`src/rtl/sdmac_fifo_pkg.sv`:
```
// rtl/sdmac_fifo_pkg.sv - shared constants and byte-lane helpers for the SDMAC data FIFO
package sdmac_fifo_pkg;

    localparam int FIFO_DEPTH = 8;
    localparam int PTR_W      = $clog2(FIFO_DEPTH);
    localparam int CNT_W      = PTR_W + 1;

    // Lane 0 is the most significant byte (68k big-endian order)
    localparam logic [1:0] LANE0 = 2'd0;
    localparam logic [1:0] LANE1 = 2'd1;
    localparam logic [1:0] LANE2 = 2'd2;
    localparam logic [1:0] LANE3 = 2'd3;

    function automatic logic [31:0] lane_insert(input logic [31:0] word,
                                                input logic [1:0]  lane,
                                                input logic [7:0]  data);
        logic [31:0] w;
        w = word;
        case (lane)
            LANE0:   w[31:24] = data;
            LANE1:   w[23:16] = data;
            LANE2:   w[15:8]  = data;
            default: w[7:0]   = data;
        endcase
        return w;
    endfunction

    function automatic logic [7:0] lane_extract(input logic [31:0] word,
                                                input logic [1:0]  lane);
        logic [7:0] b;
        case (lane)
            LANE0:   b = word[31:24];
            LANE1:   b = word[23:16];
            LANE2:   b = word[15:8];
            default: b = word[7:0];
        endcase
        return b;
    endfunction

endpackage

```
`src/rtl/sdmac_fifo_ptr.sv`:
```
// rtl/sdmac_fifo_ptr.sv - wrapping FIFO pointer with qualified increment and synchronous clear
module sdmac_fifo_ptr #(
    parameter int W = 3
) (
    input  logic         CPUCLK,
    input  logic         RESET_,
    input  logic         clr,
    input  logic         inc,
    output logic [W-1:0] ptr
);

    // Power-of-two depth lets the natural binary rollover provide the wrap
    always_ff @(posedge CPUCLK or negedge RESET_) begin
        if (!RESET_) begin
            ptr <= '0;
        end else if (clr) begin
            ptr <= '0;
        end else if (inc) begin
            ptr <= ptr + 1'b1;
        end
    end

endmodule

```
`src/rtl/sdmac_fifo.sv`:
```
// rtl/sdmac_fifo.sv - longword FIFO between the SCSI state machine and the SDMAC bus side
module sdmac_fifo
    import sdmac_fifo_pkg::*;
#(
    parameter int DEPTH = FIFO_DEPTH
) (
    input  logic        CPUCLK,
    input  logic        RESET_,
    input  logic        FIFOFLUSH,
    input  logic        LLWORD,
    input  logic [31:0] ID_in,
    input  logic        S2F,
    input  logic [7:0]  SD_in,
    input  logic        INCNI,
    input  logic        INCNO,
    input  logic        INCBO,
    output logic [31:0] FIFO_ID,
    output logic [7:0]  FIFO_SD,
    output logic        FIFOFULL,
    output logic        FIFOEMPTY,
    output logic        BOEQ3
);

    localparam int PW = (DEPTH > 1) ? $clog2(DEPTH) : 1;
    localparam int CW = PW + 1;
    localparam logic [CW-1:0] DEPTH_CNT = CW'(DEPTH);

    logic [31:0]   mem [DEPTH];
    logic [PW-1:0] ni;
    logic [PW-1:0] no;
    logic [1:0]    bo;
    logic [CW-1:0] count;

    logic          no_ok;
    logic          ni_ok;
    logic          wr_en;
    logic [31:0]   wr_word;

    assign FIFOEMPTY = (count == '0);
    assign FIFOFULL  = (count == DEPTH_CNT);
    assign BOEQ3     = (bo == LANE3);

    // A pop in the same cycle frees the slot, so a full FIFO still accepts the push
    assign no_ok = INCNO && !FIFOEMPTY && !FIFOFLUSH;
    assign ni_ok = INCNI && (!FIFOFULL || no_ok) && !FIFOFLUSH;
    assign wr_en = (LLWORD || S2F) && (!FIFOFULL || no_ok) && !FIFOFLUSH;

    always_comb begin
        wr_word = LLWORD ? ID_in : mem[ni];
        if (S2F) begin
            wr_word = lane_insert(wr_word, bo, SD_in);
        end
    end

    sdmac_fifo_ptr #(.W(PW)) u_ni (
        .CPUCLK (CPUCLK),
        .RESET_ (RESET_),
        .clr    (FIFOFLUSH),
        .inc    (ni_ok),
        .ptr    (ni)
    );

    sdmac_fifo_ptr #(.W(PW)) u_no (
        .CPUCLK (CPUCLK),
        .RESET_ (RESET_),
        .clr    (FIFOFLUSH),
        .inc    (no_ok),
        .ptr    (no)
    );

    always_ff @(posedge CPUCLK or negedge RESET_) begin
        if (!RESET_) begin
            count <= '0;
            bo    <= LANE0;
        end else if (FIFOFLUSH) begin
            count <= '0;
            bo    <= LANE0;
        end else begin
            count <= count + CW'(ni_ok) - CW'(no_ok);
            if (INCBO) begin
                bo <= bo + 2'd1;
            end
        end
    end

    // Flush keeps storage; only reset scrubs it
    always_ff @(posedge CPUCLK or negedge RESET_) begin
        if (!RESET_) begin
            for (int i = 0; i < DEPTH; i++) begin
                mem[i] <= '0;
            end
        end else if (wr_en) begin
            mem[ni] <= wr_word;
        end
    end

    assign FIFO_ID = mem[no];
    assign FIFO_SD = lane_extract(mem[no], bo);

endmodule
```
`config.mk`:
```
export PLATFORM = ihp-sg13g2
export DESIGN_NAME = sdmac_fifo
export DESIGN_NICKNAME = d
export VERILOG_FILES = /design/src/rtl/sdmac_fifo_pkg.sv /design/src/rtl/sdmac_fifo_ptr.sv /design/src/rtl/sdmac_fifo.sv
export SDC_FILE = /design/constraint.sdc
export NUM_CORES = 1
export LEC_CHECK = 0
export BUFFER_PORTS_ARGS = -buffer_cell sg13g2_buf_4
export CAP_MARGIN = 20
export CELL_PAD_IN_SITES_DETAIL_PLACEMENT = 0
export CELL_PAD_IN_SITES_GLOBAL_PLACEMENT = 1
export CORE_MARGIN = 17
export CORE_UTILIZATION = 56
export DETAILED_ROUTE_END_ITERATION = 8
export GPL_TIMING_DRIVEN = 0
export PLACE_DENSITY = 0.95
export SYNTH_ARGS = -nofsm -noshare
export SYNTH_HDL_FRONTEND = slang
export SYNTH_SLANG_ARGS = --single-unit
```
`constraint.sdc`:
```
create_clock -name CPUCLK -period 2.4 [get_ports CPUCLK]
set_input_delay 0.24 -clock CPUCLK [delete_from_list [all_inputs] [get_ports CPUCLK]]
set_output_delay 0.24 -clock CPUCLK [all_outputs]
set_load 0.1 [all_outputs]
```
* Word level (Yosys, flattened, before mapping) *
Index checks and enable logic that the tools add are counted.

word-level totals
  flip-flop bits (word level) = 268
  input port bits = 48
  output and inout bits = 43
  word-level logic and storage cells = 67

operators by class
  $add $sub $neg = 5
  $lt $le $gt $ge = 3
  equality and inequality tests = 4
  mux-type cells = 23
  bitwise gates (word level) = 2
  reductions and logical operators = 18

operator list
  cell                   number
  $bwmux W256            1
  $mux W32               7
  $bmux W32 S3           2
  $demux W32 S3          1
  $mux W8                4
  $pmux W8 S3            1
  $mux W3                4
  $ge A4 B4 Y1 const B   2
  $not A3 Y4             2
  $logic_and A1 B1 Y1    7
  $add A3 B1 Y3 const B  2
  $reduce_bool A2 Y1     3
  $add A4 B1 Y4          1
  $eq A2 B2 Y1 const B   2
  $eq A4 B4 Y1 const B   1
  $logic_not A4 Y1       1
  $lt A4 B1 Y1 const B   1
  $mux W2                2
  $mux W4                1
  $sub A4 B1 Y4          1
  $logic_not A1 Y1       3
  $reduce_or A3 Y1       1
  $add A2 B1 Y2 const B  1
  $eq A2 B1 Y1 const B   1
  2 further kinds        3

* Logic depth before layout (Yosys ltp) *
Gate-level depths: netlist of the first run.

  depth in word-level cells = 10
  mapped depth = 10
  depth with buffers taken out = 5

* Modules after synthesis *
Synthesis of the first run repeated with hierarchy kept, for this count alone.

unflattened totals
  cells, all modules = 1394
  area, all modules = 29697.9 um^2

by module, submodules not included
  module          instances  cells each  area an instance (um^2)  seq. area each (um^2)
  sdmac_fifo      1          1372        29240.7                  12835.1
  sdmac_fifo_ptr  2          11          228.6                    147.0

* Worst setup path after synthesis of the first run *
No wires, ideal clock.

  path type = reg2out
  start point = register u_no.ptr[1]
  end point = output FIFO_SD[1]
  data arrival time = 1641 ps
  required time = 2160 ps
  slack = 519 ps
  stages on the path, launching flop included = 7
  path buffers = 3
  path through = dfrbpq_1 -> buf_1 -> buf_4 -> buf_8 -> mux4_1 -> mux2_1 -> mux4_1

on the way
  longest elaborated chain between the ends = 5

RTL lines
  element                   RTL line              RTL
  start: declaration        sdmac_fifo_ptr.sv:9   output logic [W-1:0] ptr
  start signal: assignment  sdmac_fifo_ptr.sv:19  ptr <= ptr + 1'b1;
  $not A3 Y4                --
  $bmux W32 S3              --
  $mux W32 (2 in series)    --
  net FIFO_ID[1]            sdmac_fifo.sv:17      output logic [31:0] FIFO_ID,
  $pmux W8 S3               sdmac_fifo_pkg.sv:31  case (lane)
  end: declaration          sdmac_fifo.sv:18      output logic [7:0] FIFO_SD,

The timed path passes the listed nets, and every way through them passes these cells. The select of a mux whose other input is x is not followed.

* Worst setup path after layout of the first run *
  start point = register u_ni.ptr[1]
  end point = register mem[247] (netlist bit)

on the way
  longest elaborated chain between the ends = 8
  elaborated cells on any way between the ends = 13
  classes of those cells = 2 x order compare; 9 x mux; 1 x bitwise; 1 x reduce/logical

RTL lines
  element                                       RTL line                            RTL
  start: declaration                            sdmac_fifo_ptr.sv:9
  start signal: assignment                      sdmac_fifo_ptr.sv:19
  $not A3 Y4 (not written as such) *            sdmac_fifo.sv:49, sdmac_fifo.sv:93
  $bmux W32 S3                                  sdmac_fifo.sv:49                    wr_word = LLWORD ? ID_in : mem[ni];
  $mux W32 (not written as such) (2 in series)  sdmac_fifo.sv:49
  $mux W32                                      sdmac_fifo.sv:49
  $mux W8                                       sdmac_fifo_pkg.sv:19                case (lane)
  $mux W32                                      sdmac_fifo.sv:50                    if (S2F) begin
  $bwmux W256 *                                 sdmac_fifo.sv:93                    mem[ni] <= wr_word;
  end signal: indexed assignment                sdmac_fifo.sv:93
  end: declaration                              sdmac_fifo.sv:28                    logic [31:0] mem [DEPTH];

Every way passes the cells marked *; elsewhere a longest branch is shown, timed or not. The select of a mux whose other input is x is not followed.
A chain may end at the register's enable or synchronous reset.

==> results of run 1 <==
-- critical path: stages (launching register included) --
cell	delay [ns]
sg13g2_dfrbpq_1	0.18
sg13g2_buf_8	0.08
sg13g2_buf_16	0.07
sg13g2_buf_2	0.17
sg13g2_buf_16	0.12
sg13g2_buf_2	0.19
sg13g2_inv_4	0.12
sg13g2_buf_4	0.14
sg13g2_buf_1	0.31
sg13g2_and4_1	0.25
sg13g2_buf_8	0.12
sg13g2_buf_16	0.08
sg13g2_buf_2	0.19
sg13g2_mux2_1	0.21
-- registers in the layout, indices dropped and copies added (netlist names) --
name	cells
bo	2
count	4
mem	256
u_ni.ptr	3
u_no.ptr	3
-- kinds of logic after synthesis --
kind of cell | Yosys count | share of synthesized area
AOI/OAI and AO/OA | 224 | 0.0776
xor gates and xnor gates | 10 | 0.00485
buffers and inverters | 201 | 0.107
DFF | 268 | 0.439
muxes | 362 | 0.272
and+or+nand+nor | 327 | 0.0990
-- worst max path at each step --
stage / end / cells after the start
2_1_floorplan: FIFO_SD[1] / 6
6_report: mem[247] / 13
3_3_place_gp: mem[14] / 1
4_1_cts: mem[40] / 11
5_1_grt: mem[235] / 13
3_5_place_dp: FIFO_SD[5] / 9
-- final cells by class --
type,instances,share of cell area
Timing Repair Buffer,239,0.0724
Buffer,179,0.0892
Clock buffer,49,0.0588
Inverter,22,0.00390
Multi-Input combinational cell,923,0.394
Clock inverter,1,0.000316
Sequential cell,268,0.381
-- Yosys cell counts (2+ instances only) --
library cell,count
sg13g2_and2_1,16
sg13g2_a21oi_1,28
sg13g2_or3_1,6
sg13g2_nor2b_1,28
sg13g2_xnor2_1,4
sg13g2_nand4_1,12
sg13g2_buf_8,42
sg13g2_buf_16,15
sg13g2_dfrbpq_1,268
sg13g2_inv_1,18
sg13g2_nor4_2,3
sg13g2_buf_1,23
sg13g2_a22oi_1,21
sg13g2_and4_1,2
sg13g2_mux4_1,79
sg13g2_nor3_2,4
sg13g2_nor3_1,10
sg13g2_buf_4,62
sg13g2_xor2_1,6
sg13g2_inv_2,2
sg13g2_nand3_1,47
sg13g2_a221oi_1,32
sg13g2_o21ai_1,122
sg13g2_nand3b_1,17
sg13g2_mux2_1,283
sg13g2_a21o_1,21
sg13g2_and3_1,8
sg13g2_buf_2,37
sg13g2_nor2_1,25
sg13g2_nand2_1,102
sg13g2_nand2b_1,42
sg13g2_inv_4,2
-- through the flow --
step / setup TNS, ns / hold WS, ns / cells / power [mW]
floorplan: 0 / 0.270 / 1392 / 12.1
CTS: 0 / 0.128 / 1681 / 18.0
global placement: 0 / 0.280 / 1478 / 13.7
detailed placement: -17.95 / 0.286 / 1631 / 13.9
finish: 0 / 0.138 / 1681 / 18.1
global route: 0 / 0.118 / 1681 / 18.5
-- power groups by stage --
stage                     clock network, mW  registers, mW  logic, mW
after global routing                   4.24           8.21       6.10
after CTS                              4.07           8.10       5.82
after floorplan                           0           7.93       4.20
final                                  4.12           8.14       5.87
after detailed placement                  0           8.15       5.78
after global placement                    0           8.12       5.59
-- metal layers --
layer | GRT usage | part of all wire
Metal2 | 0.360 | 0.43
Metal3 | 0.256 | 0.44
Metal4 | 0.0252 | 0.12
Metal5 | 0.00474 | 0.012
-- what timing repair did --
item | CTS | global route
setup buffers | 0 | 0
cloned | 0 | 0
hold buffers | 0 | 0
resized for setup | 31 | 13
endpoints found under the setup margin | 163 | 86
==> metrics.log, run 1 <==
INFO  metric final.setup_skew = 0.0134 ns
INFO  metric final_weighted_congestion_in_routability_driven_placement = 0.506
INFO  metric antenna_viol_nets_final = 0
INFO  metric min_delay_worst_endpoint = bo[0]
INFO  metric placement.io_buffers = 86
INFO  metric mostFrequentLayoutCells = sg13g2_mux2_1 (280), sg13g2_dfrbpq_1 (268), sg13g2_buf_4 (156), sg13g2_buf_1 (149), sg13g2_o21ai_1 (122)
INFO  metric grt_setup_unrepaired = false
INFO  metric ys_warn_count = 1
INFO  metric final_common_cell = sg13g2_mux2_1
INFO  metric post_synth_num_cell_types = 37
INFO  metric wl_metal2 = 36900 µm
INFO  metric startpoint_type = register
INFO  metric clkPwrFrac = 0.227
INFO  metric power_frac_seq = 0.449
INFO  metric grt_overflow = 0
INFO  metric timing_worst_slew_pin_value = 0.474 ns
INFO  metric grt_first_pass_wirelength = 120000 µm
INFO  metric post_synth.cell_area_avg = 21.5 µm²
INFO  metric syn-instance-count = 1392
INFO  metric hold_start = INCBO
INFO  metric dr_vias = 13600
INFO  metric antenna_violations_before_repair = 0
INFO  metric dr_wl_metal3 = 38500 µm
INFO  metric switching_power = 5.45 mW
INFO  metric timing.hold.worst_path_depth = 3
INFO  metric diodes_inserted = 0
INFO  metric cell_area_after_synthesis = 29900 µm²
INFO  metric routed_via_density = 8.11
INFO  metric rr_startpoint = u_ni.ptr[1]
INFO  metric number_of_rows_created_at_floorplan = 60
INFO  metric final_cell_area = 34400 µm²
INFO  metric design.portCount = 91
INFO  metric area_growth_syn_to_layout = 15.2%
INFO  metric run_status = finished clean
INFO  metric layout_utilization = 0.659
INFO  metric cts_buffers = 43
INFO  metric first_global_vias = 13300
INFO  metric detail_route.wirelength = 86500 µm
INFO  metric drt_first_iter_violations = 1658
INFO  metric crit_fanout = 8
INFO  metric cts.htree.levels = 3
INFO  metric slew_headroom = 0.811
INFO  metric drive_above_1_share = 0.199
INFO  metric postSynthNetCount = 1440
INFO  metric initial_core_util = 0.572
INFO  metric p_leak = 1420 nW
INFO  metric setup_crit_end_kind = register
INFO  metric synth_area_leaders = sg13g2_dfrbpq_1 (44%), sg13g2_mux2_1 (17%), sg13g2_mux4_1 (10%)
INFO  metric pwr-share-comb = 0.324
INFO  metric period_share = 0.992
INFO  metric swShare = 0.301
INFO  metric finish.net_count = 1724
INFO  metric achievable-frequency = 420 MHz
INFO  metric dp.final_hpwl = 66700 µm
INFO  metric path_clk_slew = 0.03 ns
INFO  metric rr_worst_depth = 13
INFO  metric required_time_of_the_critical_path = 2.59 ns
INFO  metric drv_slew = 0
INFO  metric cp-startpoint = u_ni.ptr[1]
INFO  metric worst_ep_arrival_time = 2.57 ns
INFO  metric ff_latch_area = 13100 µm²
INFO  metric cts.root.buffer_cell = sg13g2_buf_8
INFO  metric hold_path.class = input pin to register
INFO  metric synthDominantAreaCellType = sg13g2_dfrbpq_1
INFO  metric max_cap_violations = 0
INFO  metric timing.reg2reg.setup_slack = 0.02 ns
INFO  metric cts.path.max_buffers = 3
INFO  metric finalHoldViolCount = 0
INFO  metric remaining_drc_errors = 0
INFO  metric wl_per_cell = 51.5 µm
INFO  metric dieHeight = 265 µm
INFO  metric place_worst_setup_slack = -0.364 ns
INFO  metric grt_start_max_net_pins = 9
INFO  metric dieArea = 70300 µm²
INFO  metric clock_sink_count = 268
INFO  metric metal4RoutedLength = 10200 µm
INFO  metric yosysSeqAreaShare = 0.439
INFO  metric crit_path_setup_slack_layout = 0.0196 ns
INFO  metric layout.filler_cells = 2315
INFO  metric cellInternalPower = 12.7 mW
INFO  metric worst-setup-path-type = register to register
INFO  metric synth.top_cell.area_share = 0.439
INFO  metric tapcell.inserted = 0
INFO  metric ys_ff_latch = 268
INFO  metric post_dp_cell_area = 32300 µm²
INFO  metric grtUsageTotal = 0.159
INFO  metric area_of_the_multi_input_gates = 13600 µm²
INFO  metric fanout_violations = 0
INFO  metric r2r-end = mem[247]
INFO  metric clk-insertion-delay-late = 0.32 ns
INFO  metric synth_flop_cell = sg13g2_dfrbpq_1
INFO  metric vdd.ir_drop.worst = 0.00703 V
INFO  metric final_critical_period = 2.38 ns
INFO  metric die_width = 265 µm
INFO  metric setup_viol = 0
INFO  metric core_region_area = 52300 µm²
INFO  metric cts_tree = done
INFO  metric detailedRoute.firstPassIterationCount = 5
INFO  metric power_per_cell_area = 526 nW/µm²
No activity file was read; power rests on OpenSTA's default activity.
==> inputs of run 2 (changes only) <==
--- a/config.mk
+++ b/config.mk
@@ -13,7 +13,7 @@
 export CORE_UTILIZATION = 56
 export DETAILED_ROUTE_END_ITERATION = 8
 export GPL_TIMING_DRIVEN = 0
-export PLACE_DENSITY = 0.95
+export PLACE_DENSITY_LB_ADDON = 0.1
 export SYNTH_ARGS = -nofsm -noshare
 export SYNTH_HDL_FRONTEND = slang
 export SYNTH_SLANG_ARGS = --single-unit
==> metrics.log, run 2 (synthesis gave the netlist of run 1 again) <==
INFO  metric run_status = finished clean
INFO  metric antenna_viol_nets_final = 0 (unchanged)
INFO  metric initial_core_util = 0.572 (unchanged)
INFO  metric cts.path.max_buffers = 3 (unchanged)
INFO  metric dp.final_hpwl = 69100 µm (+3.7%)
INFO  metric reg_top3 = mem: 256 flops, count: 4 flops
INFO  metric crit_fanout = 8 (unchanged)
INFO  metric layout_utilization = 0.660 (+0.000938)
INFO  metric placement.io_buffers = 86 (unchanged)
INFO  metric power_per_cell_area = 527 nW/µm² (+0.20%)
INFO  metric final_cell_area = 34500 µm² (+0.14%)
INFO  metric metal4RoutedLength = 6570 µm (-35%)
INFO  metric area_growth_syn_to_layout = 15.3%
INFO  metric totalPowerFinal = 18.2 mW (+0.35%)
INFO  metric antenna_violations_before_repair = 0 (unchanged)
INFO  metric core_region_area = 52300 µm² (unchanged)
INFO  metric fanout_violations = 0 (unchanged)
INFO  metric final_critical_period = 2.33 ns (-0.0470 ns)
INFO  metric finalHoldViolCount = 0 (unchanged)
INFO  metric finish.net_count = 1723 (-0.058%)
INFO  metric path_clk_slew = 0.03 ns (about the same)
INFO  metric startpoint_type = register
INFO  metric slew_headroom = 0.807 (-0.00423)
INFO  metric worst-setup-path-type = register to register
INFO  metric drv_slew = 0 (unchanged)
INFO  metric clk-insertion-delay-late = 0.32 ns (about the same)
INFO  metric die_width = 265 µm (unchanged)
INFO  metric cts-hold-fix-buffers = 0 (unchanged)
INFO  metric fin_setup_tns = 0 ns (unchanged)
INFO  metric dr_vias = 13300 (-2.6%)
INFO  metric routed_via_density = 7.90 (-2.5%)
INFO  metric clock_sink_count = 268 (unchanged)
INFO  metric p_leak = 1400 nW (-1.3%)
INFO  metric achievable-frequency = 429 MHz (+2.0%)
INFO  metric diodes_inserted = 0 (unchanged)
INFO  metric dieArea = 70300 µm² (unchanged)
INFO  metric max_cap_violations = 0 (unchanged)
INFO  metric dr_wl_metal3 = 41900 µm (+8.9%)
INFO  metric cts.root.buffer_cell = sg13g2_buf_8
INFO  metric grt_first_pass_wirelength = 125000 µm (+4.2%)
INFO  metric dieHeight = 265 µm (unchanged)
INFO  metric grtUsageTotal = 0.168 (+0.00945)
INFO  metric cts_buffers = 43 (unchanged)
INFO  metric largest_register = mem
INFO  metric setup_crit_end_kind = register
INFO  metric period_share = 0.972 (-0.0196)
INFO  metric drt_first_iter_violations = 1048 (-37%)
INFO  metric post_dp_cell_area = 32300 µm² (about the same)
INFO  metric hold_path.class = input pin to register
INFO  metric required_time_of_the_critical_path = 2.60 ns (about the same)
INFO  metric detailedRoute.firstPassIterationCount = 5 (unchanged)
INFO  metric cts.htree.levels = 3 (unchanged)
INFO  metric timing_worst_slew_pin_value = 0.485 ns (+0.0106 ns)
INFO  metric design.portCount = 91 (unchanged)
INFO  metric final.setup_skew = 0.0124 ns (-0.00108 ns)
INFO  metric number_of_flip_flops_in_the_largest_register = 256 (unchanged)
INFO  metric wl_metal2 = 42000 µm (+14%)
INFO  metric hold_slack = 0.119 ns (-0.0189 ns)
INFO  metric wl_per_cell = 54.3 µm (+5.4%)
INFO  metric final_common_cell = sg13g2_mux2_1
INFO  metric drive_above_1_share = 0.204 (+0.00488)
INFO  metric remaining_drc_errors = 0 (unchanged)
INFO  metric vdd.ir_drop.worst = 0.00761 V (+8.3%)
INFO  metric worst_ep_arrival_time = 2.53 ns (-0.04 ns)
INFO  metric first_global_vias = 13200 (-0.33%)
INFO  metric grt_setup_unrepaired = false
INFO  metric mostFrequentLayoutCells = sg13g2_mux2_1 (279), sg13g2_dfrbpq_1 (268), sg13g2_buf_4 (153), sg13g2_buf_1 (141), sg13g2_o21ai_1 (122)
INFO  metric final_weighted_congestion_in_routability_driven_placement = 0.495 (-2.1%)
INFO  metric cts_tree = done
INFO  metric tapcell.inserted = 0 (unchanged)
INFO  metric number_of_rows_created_at_floorplan = 60 (unchanged)
INFO  metric grt_overflow = 0 (unchanged)
INFO  metric route.top_layer_used = Metal5
INFO  metric setup_viol = 0 (unchanged)
INFO  metric detail_route.wirelength = 91200 µm (+5.4%)
INFO  metric grt_start_max_net_pins = 9 (unchanged)
-- run 2: report_power, final --
part           internal, mW  switching (mW)
Combinational          2.45            3.46
Clock                  2.69            1.46
Sequential             7.54           0.579
-- run 2: critical path, stage by stage, from the launching register on --
cell,delay [ns]
sg13g2_dfrbpq_1,0.19
sg13g2_buf_8,0.09
sg13g2_buf_8,0.07
sg13g2_buf_2,0.22
sg13g2_buf_8,0.15
sg13g2_buf_2,0.19
sg13g2_buf_2,0.16
sg13g2_buf_2,0.17
sg13g2_nand4_1,0.12
sg13g2_buf_2,0.14
sg13g2_buf_8,0.10
sg13g2_buf_2,0.15
sg13g2_buf_8,0.12
sg13g2_buf_2,0.17
sg13g2_mux2_1,0.17
-- run 2: final cells by class --
| type | count | area [µm²] |
|---|---|---|
| Inverter | 22 | 134 |
| Clock buffer | 49 | 2030 |
| Buffer | 179 | 3080 |
| Clock inverter | 1 | 10.9 |
| Fill cell | 2403 | 17800 |
| Multi-Input combinational cell | 923 | 13600 |
| Sequential cell | 268 | 13100 |
| Timing Repair Buffer | 238 | 2530 |
-- run 2: path summary, 6_finish.rpt --
kind / start / to / slack [ns] / cells after the start
setup / recovery: u_ni.ptr[1] / mem[28] / 0.07 / 14
hold / removal: INCBO / bo[0] / 0.12 / 3
setup reg to reg: u_ni.ptr[1] / mem[28] / 0.07 / 14
hold reg to reg: mem[114] / mem[114] / 0.30 / 2
max in group asynchronous: RESET_ / mem[13] / 0.76 / 7
min in group asynchronous: RESET_ / mem[39] / 0.63 / 3
-- run 2: metrics by stage --
| stage | std cells | setup WS (ns) |
|---|---|---|
| detailed placement | 1630 | -0.511 |
| finish | 1680 | 0.0665 |
| floorplan | 1392 | 0.519 |
| global placement | 1478 | 0.120 |
| CTS | 1680 | 0.00737 |
| global route | 1680 | 0.00976 |
-- run 2: metal layers --
metal / up-vias / GRT usage
Metal5: - / 0.00271
Metal4: 41 / 0.0153
Metal3: 704 / 0.281
Metal2: 6616 / 0.383
Metal1: 5918 / -
-- run 2: timing repair --
item                       in CTS  in global routing
setup buffers                   0                  0
gates resized for setup        40                 17
setup endpoints to repair     214                 84
pin swaps                       0                  0
==> inputs of run 3 (changes only) <==
--- a/config.mk
+++ b/config.mk
@@ -16,4 +16,5 @@
 export PLACE_DENSITY_LB_ADDON = 0.1
 export SYNTH_ARGS = -nofsm -noshare
 export SYNTH_HDL_FRONTEND = slang
+export SYNTH_HIERARCHICAL = 1
 export SYNTH_SLANG_ARGS = --single-unit
==> metrics.log, run 3 <==
INFO  metric cp-startpoint = u_ni/ptr[1]
INFO  metric rr_startpoint = u_ni/ptr[1]
INFO  metric swShare = 0.258 (-0.0445)
INFO  metric setup_crit_end_kind = register
INFO  metric cts_buffers = 43 (unchanged)
INFO  metric p_leak = 1400 nW (-0.16%)
INFO  metric final_weighted_congestion_in_routability_driven_placement = 0.521 (+5.3%)
INFO  metric clock_sink_count = 268 (unchanged)
INFO  metric power_frac_seq = 0.488 (+0.041)
INFO  metric fanout_violations = 0 (unchanged)
INFO  metric synthDominantAreaCellType = sg13g2_dfrbpq_1
INFO  metric final_critical_period = 2.36 ns (+0.0258 ns)
INFO  metric required_time_of_the_critical_path = 2.59 ns (about the same)
INFO  metric worst-setup-path-type = register to register
INFO  metric power_per_cell_area = 447 nW/µm² (-15%)
INFO  metric detail_route.wirelength = 88800 µm (-2.6%)
INFO  metric synth.top_cell.area_share = 0.442 (+0.00310)
INFO  metric period_share = 0.983 (+0.0108)
INFO  metric drv_slew = 0 (unchanged)
INFO  metric syn-instance-count = 1394 (+0.14%)
INFO  metric synth.cells.most_frequent = sg13g2_mux2_1 (322), sg13g2_dfrbpq_1 (268), sg13g2_nor2_1 (102), sg13g2_mux4_1 (69)
INFO  metric reg_top3 = mem: 256 flops, count: 4 flops
INFO  metric dieHeight = 264 µm (-0.30%)
INFO  metric final.setup_skew = 0.0128 ns (+0.000468 ns)
INFO  metric timing_worst_slew_pin_value = 0.490 ns (+0.00541 ns)
INFO  metric vdd.ir_drop.worst = 0.0119 V (+56%)
INFO  metric clkPwrFrac = 0.269 (+0.041)
INFO  metric drive_above_1_share = 0.228 (+0.0235)
INFO  metric cts-hold-fix-buffers = 0 (unchanged)
INFO  metric core_region_area = 52100 µm² (-0.21%)
INFO  metric synth_flop_cell = sg13g2_dfrbpq_1
INFO  metric cell_area_after_synthesis = 29700 µm² (-0.70%)
INFO  metric yosysSeqAreaShare = 0.442 (+0.00310)
INFO  metric largest_register = mem
INFO  metric antenna_violations_before_repair = 0 (unchanged)
INFO  metric crit_fanout = 8 (unchanged)
INFO  metric achievable-frequency = 424 MHz (-1.1%)
INFO  metric diodes_inserted = 0 (unchanged)
INFO  metric number_of_flip_flops_in_the_largest_register = 256 (unchanged)
INFO  metric placement.io_buffers = 86 (unchanged)
INFO  metric layout.filler_cells = 2380 (-0.96%)
INFO  metric cts.root.buffer_cell = sg13g2_buf_8
INFO  metric routed_via_density = 7.89 (-0.14%)
INFO  metric drt_first_iter_violations = 1257 (+20%)
INFO  metric antenna_viol_nets_final = 0 (unchanged)
INFO  metric post_cts_setup_repair_bufs = 0 (unchanged)
INFO  metric ys_ff_latch = 268 (unchanged)
INFO  metric finish.net_count = 1712 (-0.64%)
INFO  metric timing.reg2reg.setup_slack = 0.04 ns (-0.03 ns)
INFO  metric dieArea = 69900 µm² (-0.61%)
INFO  metric detailedRoute.firstPassIterationCount = 5 (unchanged)
INFO  metric post_synth.cell_area_avg = 21.3 µm² (-0.84%)
INFO  metric postSynthNetCount = 1442 (+0.14%)
INFO  metric post_synth_num_cell_types = 38 (+2.7%)
INFO  metric die_width = 264 µm (-0.30%)
INFO  metric number_of_rows_created_at_floorplan = 60 (unchanged)
INFO  metric design.portCount = 91 (unchanged)
INFO  metric wl_per_cell = 53.2 µm (-2.0%)
INFO  metric grt_start_max_net_pins = 9 (unchanged)
INFO  metric grt_overflow = 0 (unchanged)
INFO  metric wl_metal2 = 39900 µm (-4.9%)
INFO  metric cts.htree.levels = 3 (unchanged)
INFO  metric mostFrequentLayoutCells = sg13g2_mux2_1 (321), sg13g2_dfrbpq_1 (267), sg13g2_buf_4 (144), sg13g2_buf_1 (108), sg13g2_nor2_1 (100)
INFO  metric grtUsageTotal = 0.165 (-0.00296)
INFO  metric pwr-share-comb = 0.243 (-0.082)
INFO  metric dp.final_hpwl = 67500 µm (-2.4%)
INFO  metric tapcell.inserted = 0 (unchanged)
INFO  metric max_cap_violations = 0 (unchanged)
INFO  metric run_status = finished clean
INFO  metric totalPowerFinal = 15.4 mW (-15%)
INFO  metric dr_vias = 13200 (-0.80%)
INFO  metric cts.path.max_buffers = 3 (unchanged)
INFO  metric clk-insertion-delay-late = 0.32 ns (about the same)
INFO  metric grt_first_pass_wirelength = 123000 µm (-2.0%)
INFO  metric path_clk_slew = 0.03 ns (about the same)
INFO  metric slew_headroom = 0.804 (-0.00216)
INFO  metric dr_wl_metal3 = 39900 µm (-4.9%)
INFO  metric synth_area_leaders = sg13g2_dfrbpq_1 (44%), sg13g2_mux2_1 (20%), sg13g2_mux4_1 (8.9%)
INFO  metric first_global_vias = 13100 (-1.3%)
INFO  metric grt_setup_unrepaired = false
INFO  metric cts_tree = done
INFO  metric cellInternalPower = 11.4 mW (-10%)
INFO  metric final_common_cell = sg13g2_mux2_1
INFO  metric setup_viol = 0 (unchanged)
INFO  metric count_leader_synth = sg13g2_mux2_1
INFO  metric startpoint_type = register
INFO  metric metal4RoutedLength = 8300 µm (+26%)
INFO  metric fin_setup_tns = 0 ns (unchanged)
INFO  metric area_growth_syn_to_layout = 15.8%
INFO  metric switching_power = 3.96 mW (-28%)
INFO  metric hold_path.class = input pin to register
INFO  metric post_dp_cell_area = 32100 µm² (-0.65%)
INFO  metric remaining_drc_errors = 0 (unchanged)
INFO  metric worst_ep_arrival_time = 2.54 ns (about the same)
INFO  metric finalHoldViolCount = 0 (unchanged)
INFO  metric initial_core_util = 0.570 (-0.00281)
INFO  metric hold_start = FIFOFLUSH
INFO  metric final_cell_area = 34400 µm² (-0.31%)
INFO  metric ys_warn_count = 5 (+4)
## run 3: changes by cell type after synthesis, moves of 26 or more
| cell | delta |
|---|---|
| sg13g2_nor2_1 | +77 |
| sg13g2_o21ai_1 | -75 |
| sg13g2_nand2_1 | -55 |
| sg13g2_mux2_1 | +39 |
| sg13g2_nand3_1 | -34 |
| sg13g2_a22oi_1 | +32 |
| sg13g2_nand2b_1 | -26 |
## run 3: through the flow
stage,util,hold slack (ns),setup slack (ns),instances
final,0.659,0.0791,0.0407,1669
after global routing,0.659,0.0545,0.00434,1669
after CTS,0.658,0.0562,0.000482,1670
after detailed placement,0.615,0.291,-0.943,1620
after global placement,0.595,0.284,0.0829,1480
after floorplan,-,0.272,0.266,1394
## run 3: critical path: stages, from the launching register on
cell and delay, ns:
sg13g2_dfrbpq_1 0.24, sg13g2_buf_16 0.11, sg13g2_buf_2 0.17, sg13g2_buf_8 0.13, sg13g2_buf_2 0.20, sg13g2_buf_8 0.13
sg13g2_buf_1 0.19, sg13g2_nand2_2 0.15, sg13g2_nor4_2 0.15, sg13g2_buf_2 0.20, sg13g2_buf_8 0.12, sg13g2_buf_2 0.21
sg13g2_mux2_1 0.21
## run 3: routing by layer
layer,global-route usage,share of wire,up-vias
Metal1,-,-,5901
Metal2,0.381,0.45,6476
Metal4,0.0238,0.093,47
Metal3,0.265,0.45,749
Metal5,0.00283,0.0077,-
## run 3: what timing repair did
item / 4_1_cts / 5_1_grt
pin swaps: 3 / 2
gates cloned: 0 / 0
resized for setup: 72 / 18
endpoints found under the setup margin: 281 / 78
## run 3: area by class of cell
class / count / area (µm²) / share of cell area
plain buffers: 170 / 2590 / 0.0754
repair buffers: 226 / 2550 / 0.0742
inverters: 33 / 194 / 0.00565
clock inverters: 1 / 10.9 / 0.000317
multi-input cells: 922 / 13900 / 0.404
clock buffers: 49 / 2030 / 0.0589
flip-flops and latches: 268 / 13100 / 0.382
## run 3: kinds of logic (layout without fill, tap and decap cells)
group,after synthesis,count (layout),synth area share
muxes,391,391,0.285
and+or+nand+nor,315,315,0.0988
DFF,268,268,0.442
AOI/OAI and AO/OA,206,206,0.0750
buffers and inverters,204,479,0.0940
xor gates and xnor gates,10,10,0.00489
## run 3: path summary, 6_finish.rpt
path                       depth (start not counted)          end
max                                               12      mem[38]
min                                                2  u_no/ptr[0]
max reg2reg                                       12      mem[38]
min reg2reg                                        2     mem[199]
max in group asynchronous                          6     mem[133]
min in group asynchronous                          3      mem[95]
## run 3: power by group through the flow
| stage | clock network, mW | logic [mW] | registers [mW] |
|---|---|---|---|
| global placement | 0 | 3.53 | 7.54 |
| floorplan | 0 | 2.67 | 7.38 |
| finish | 4.14 | 3.73 | 7.50 |
| detailed placement | 0 | 3.63 | 7.53 |
| CTS | 4.09 | 3.69 | 7.49 |
| global route | 4.26 | 3.91 | 7.57 |
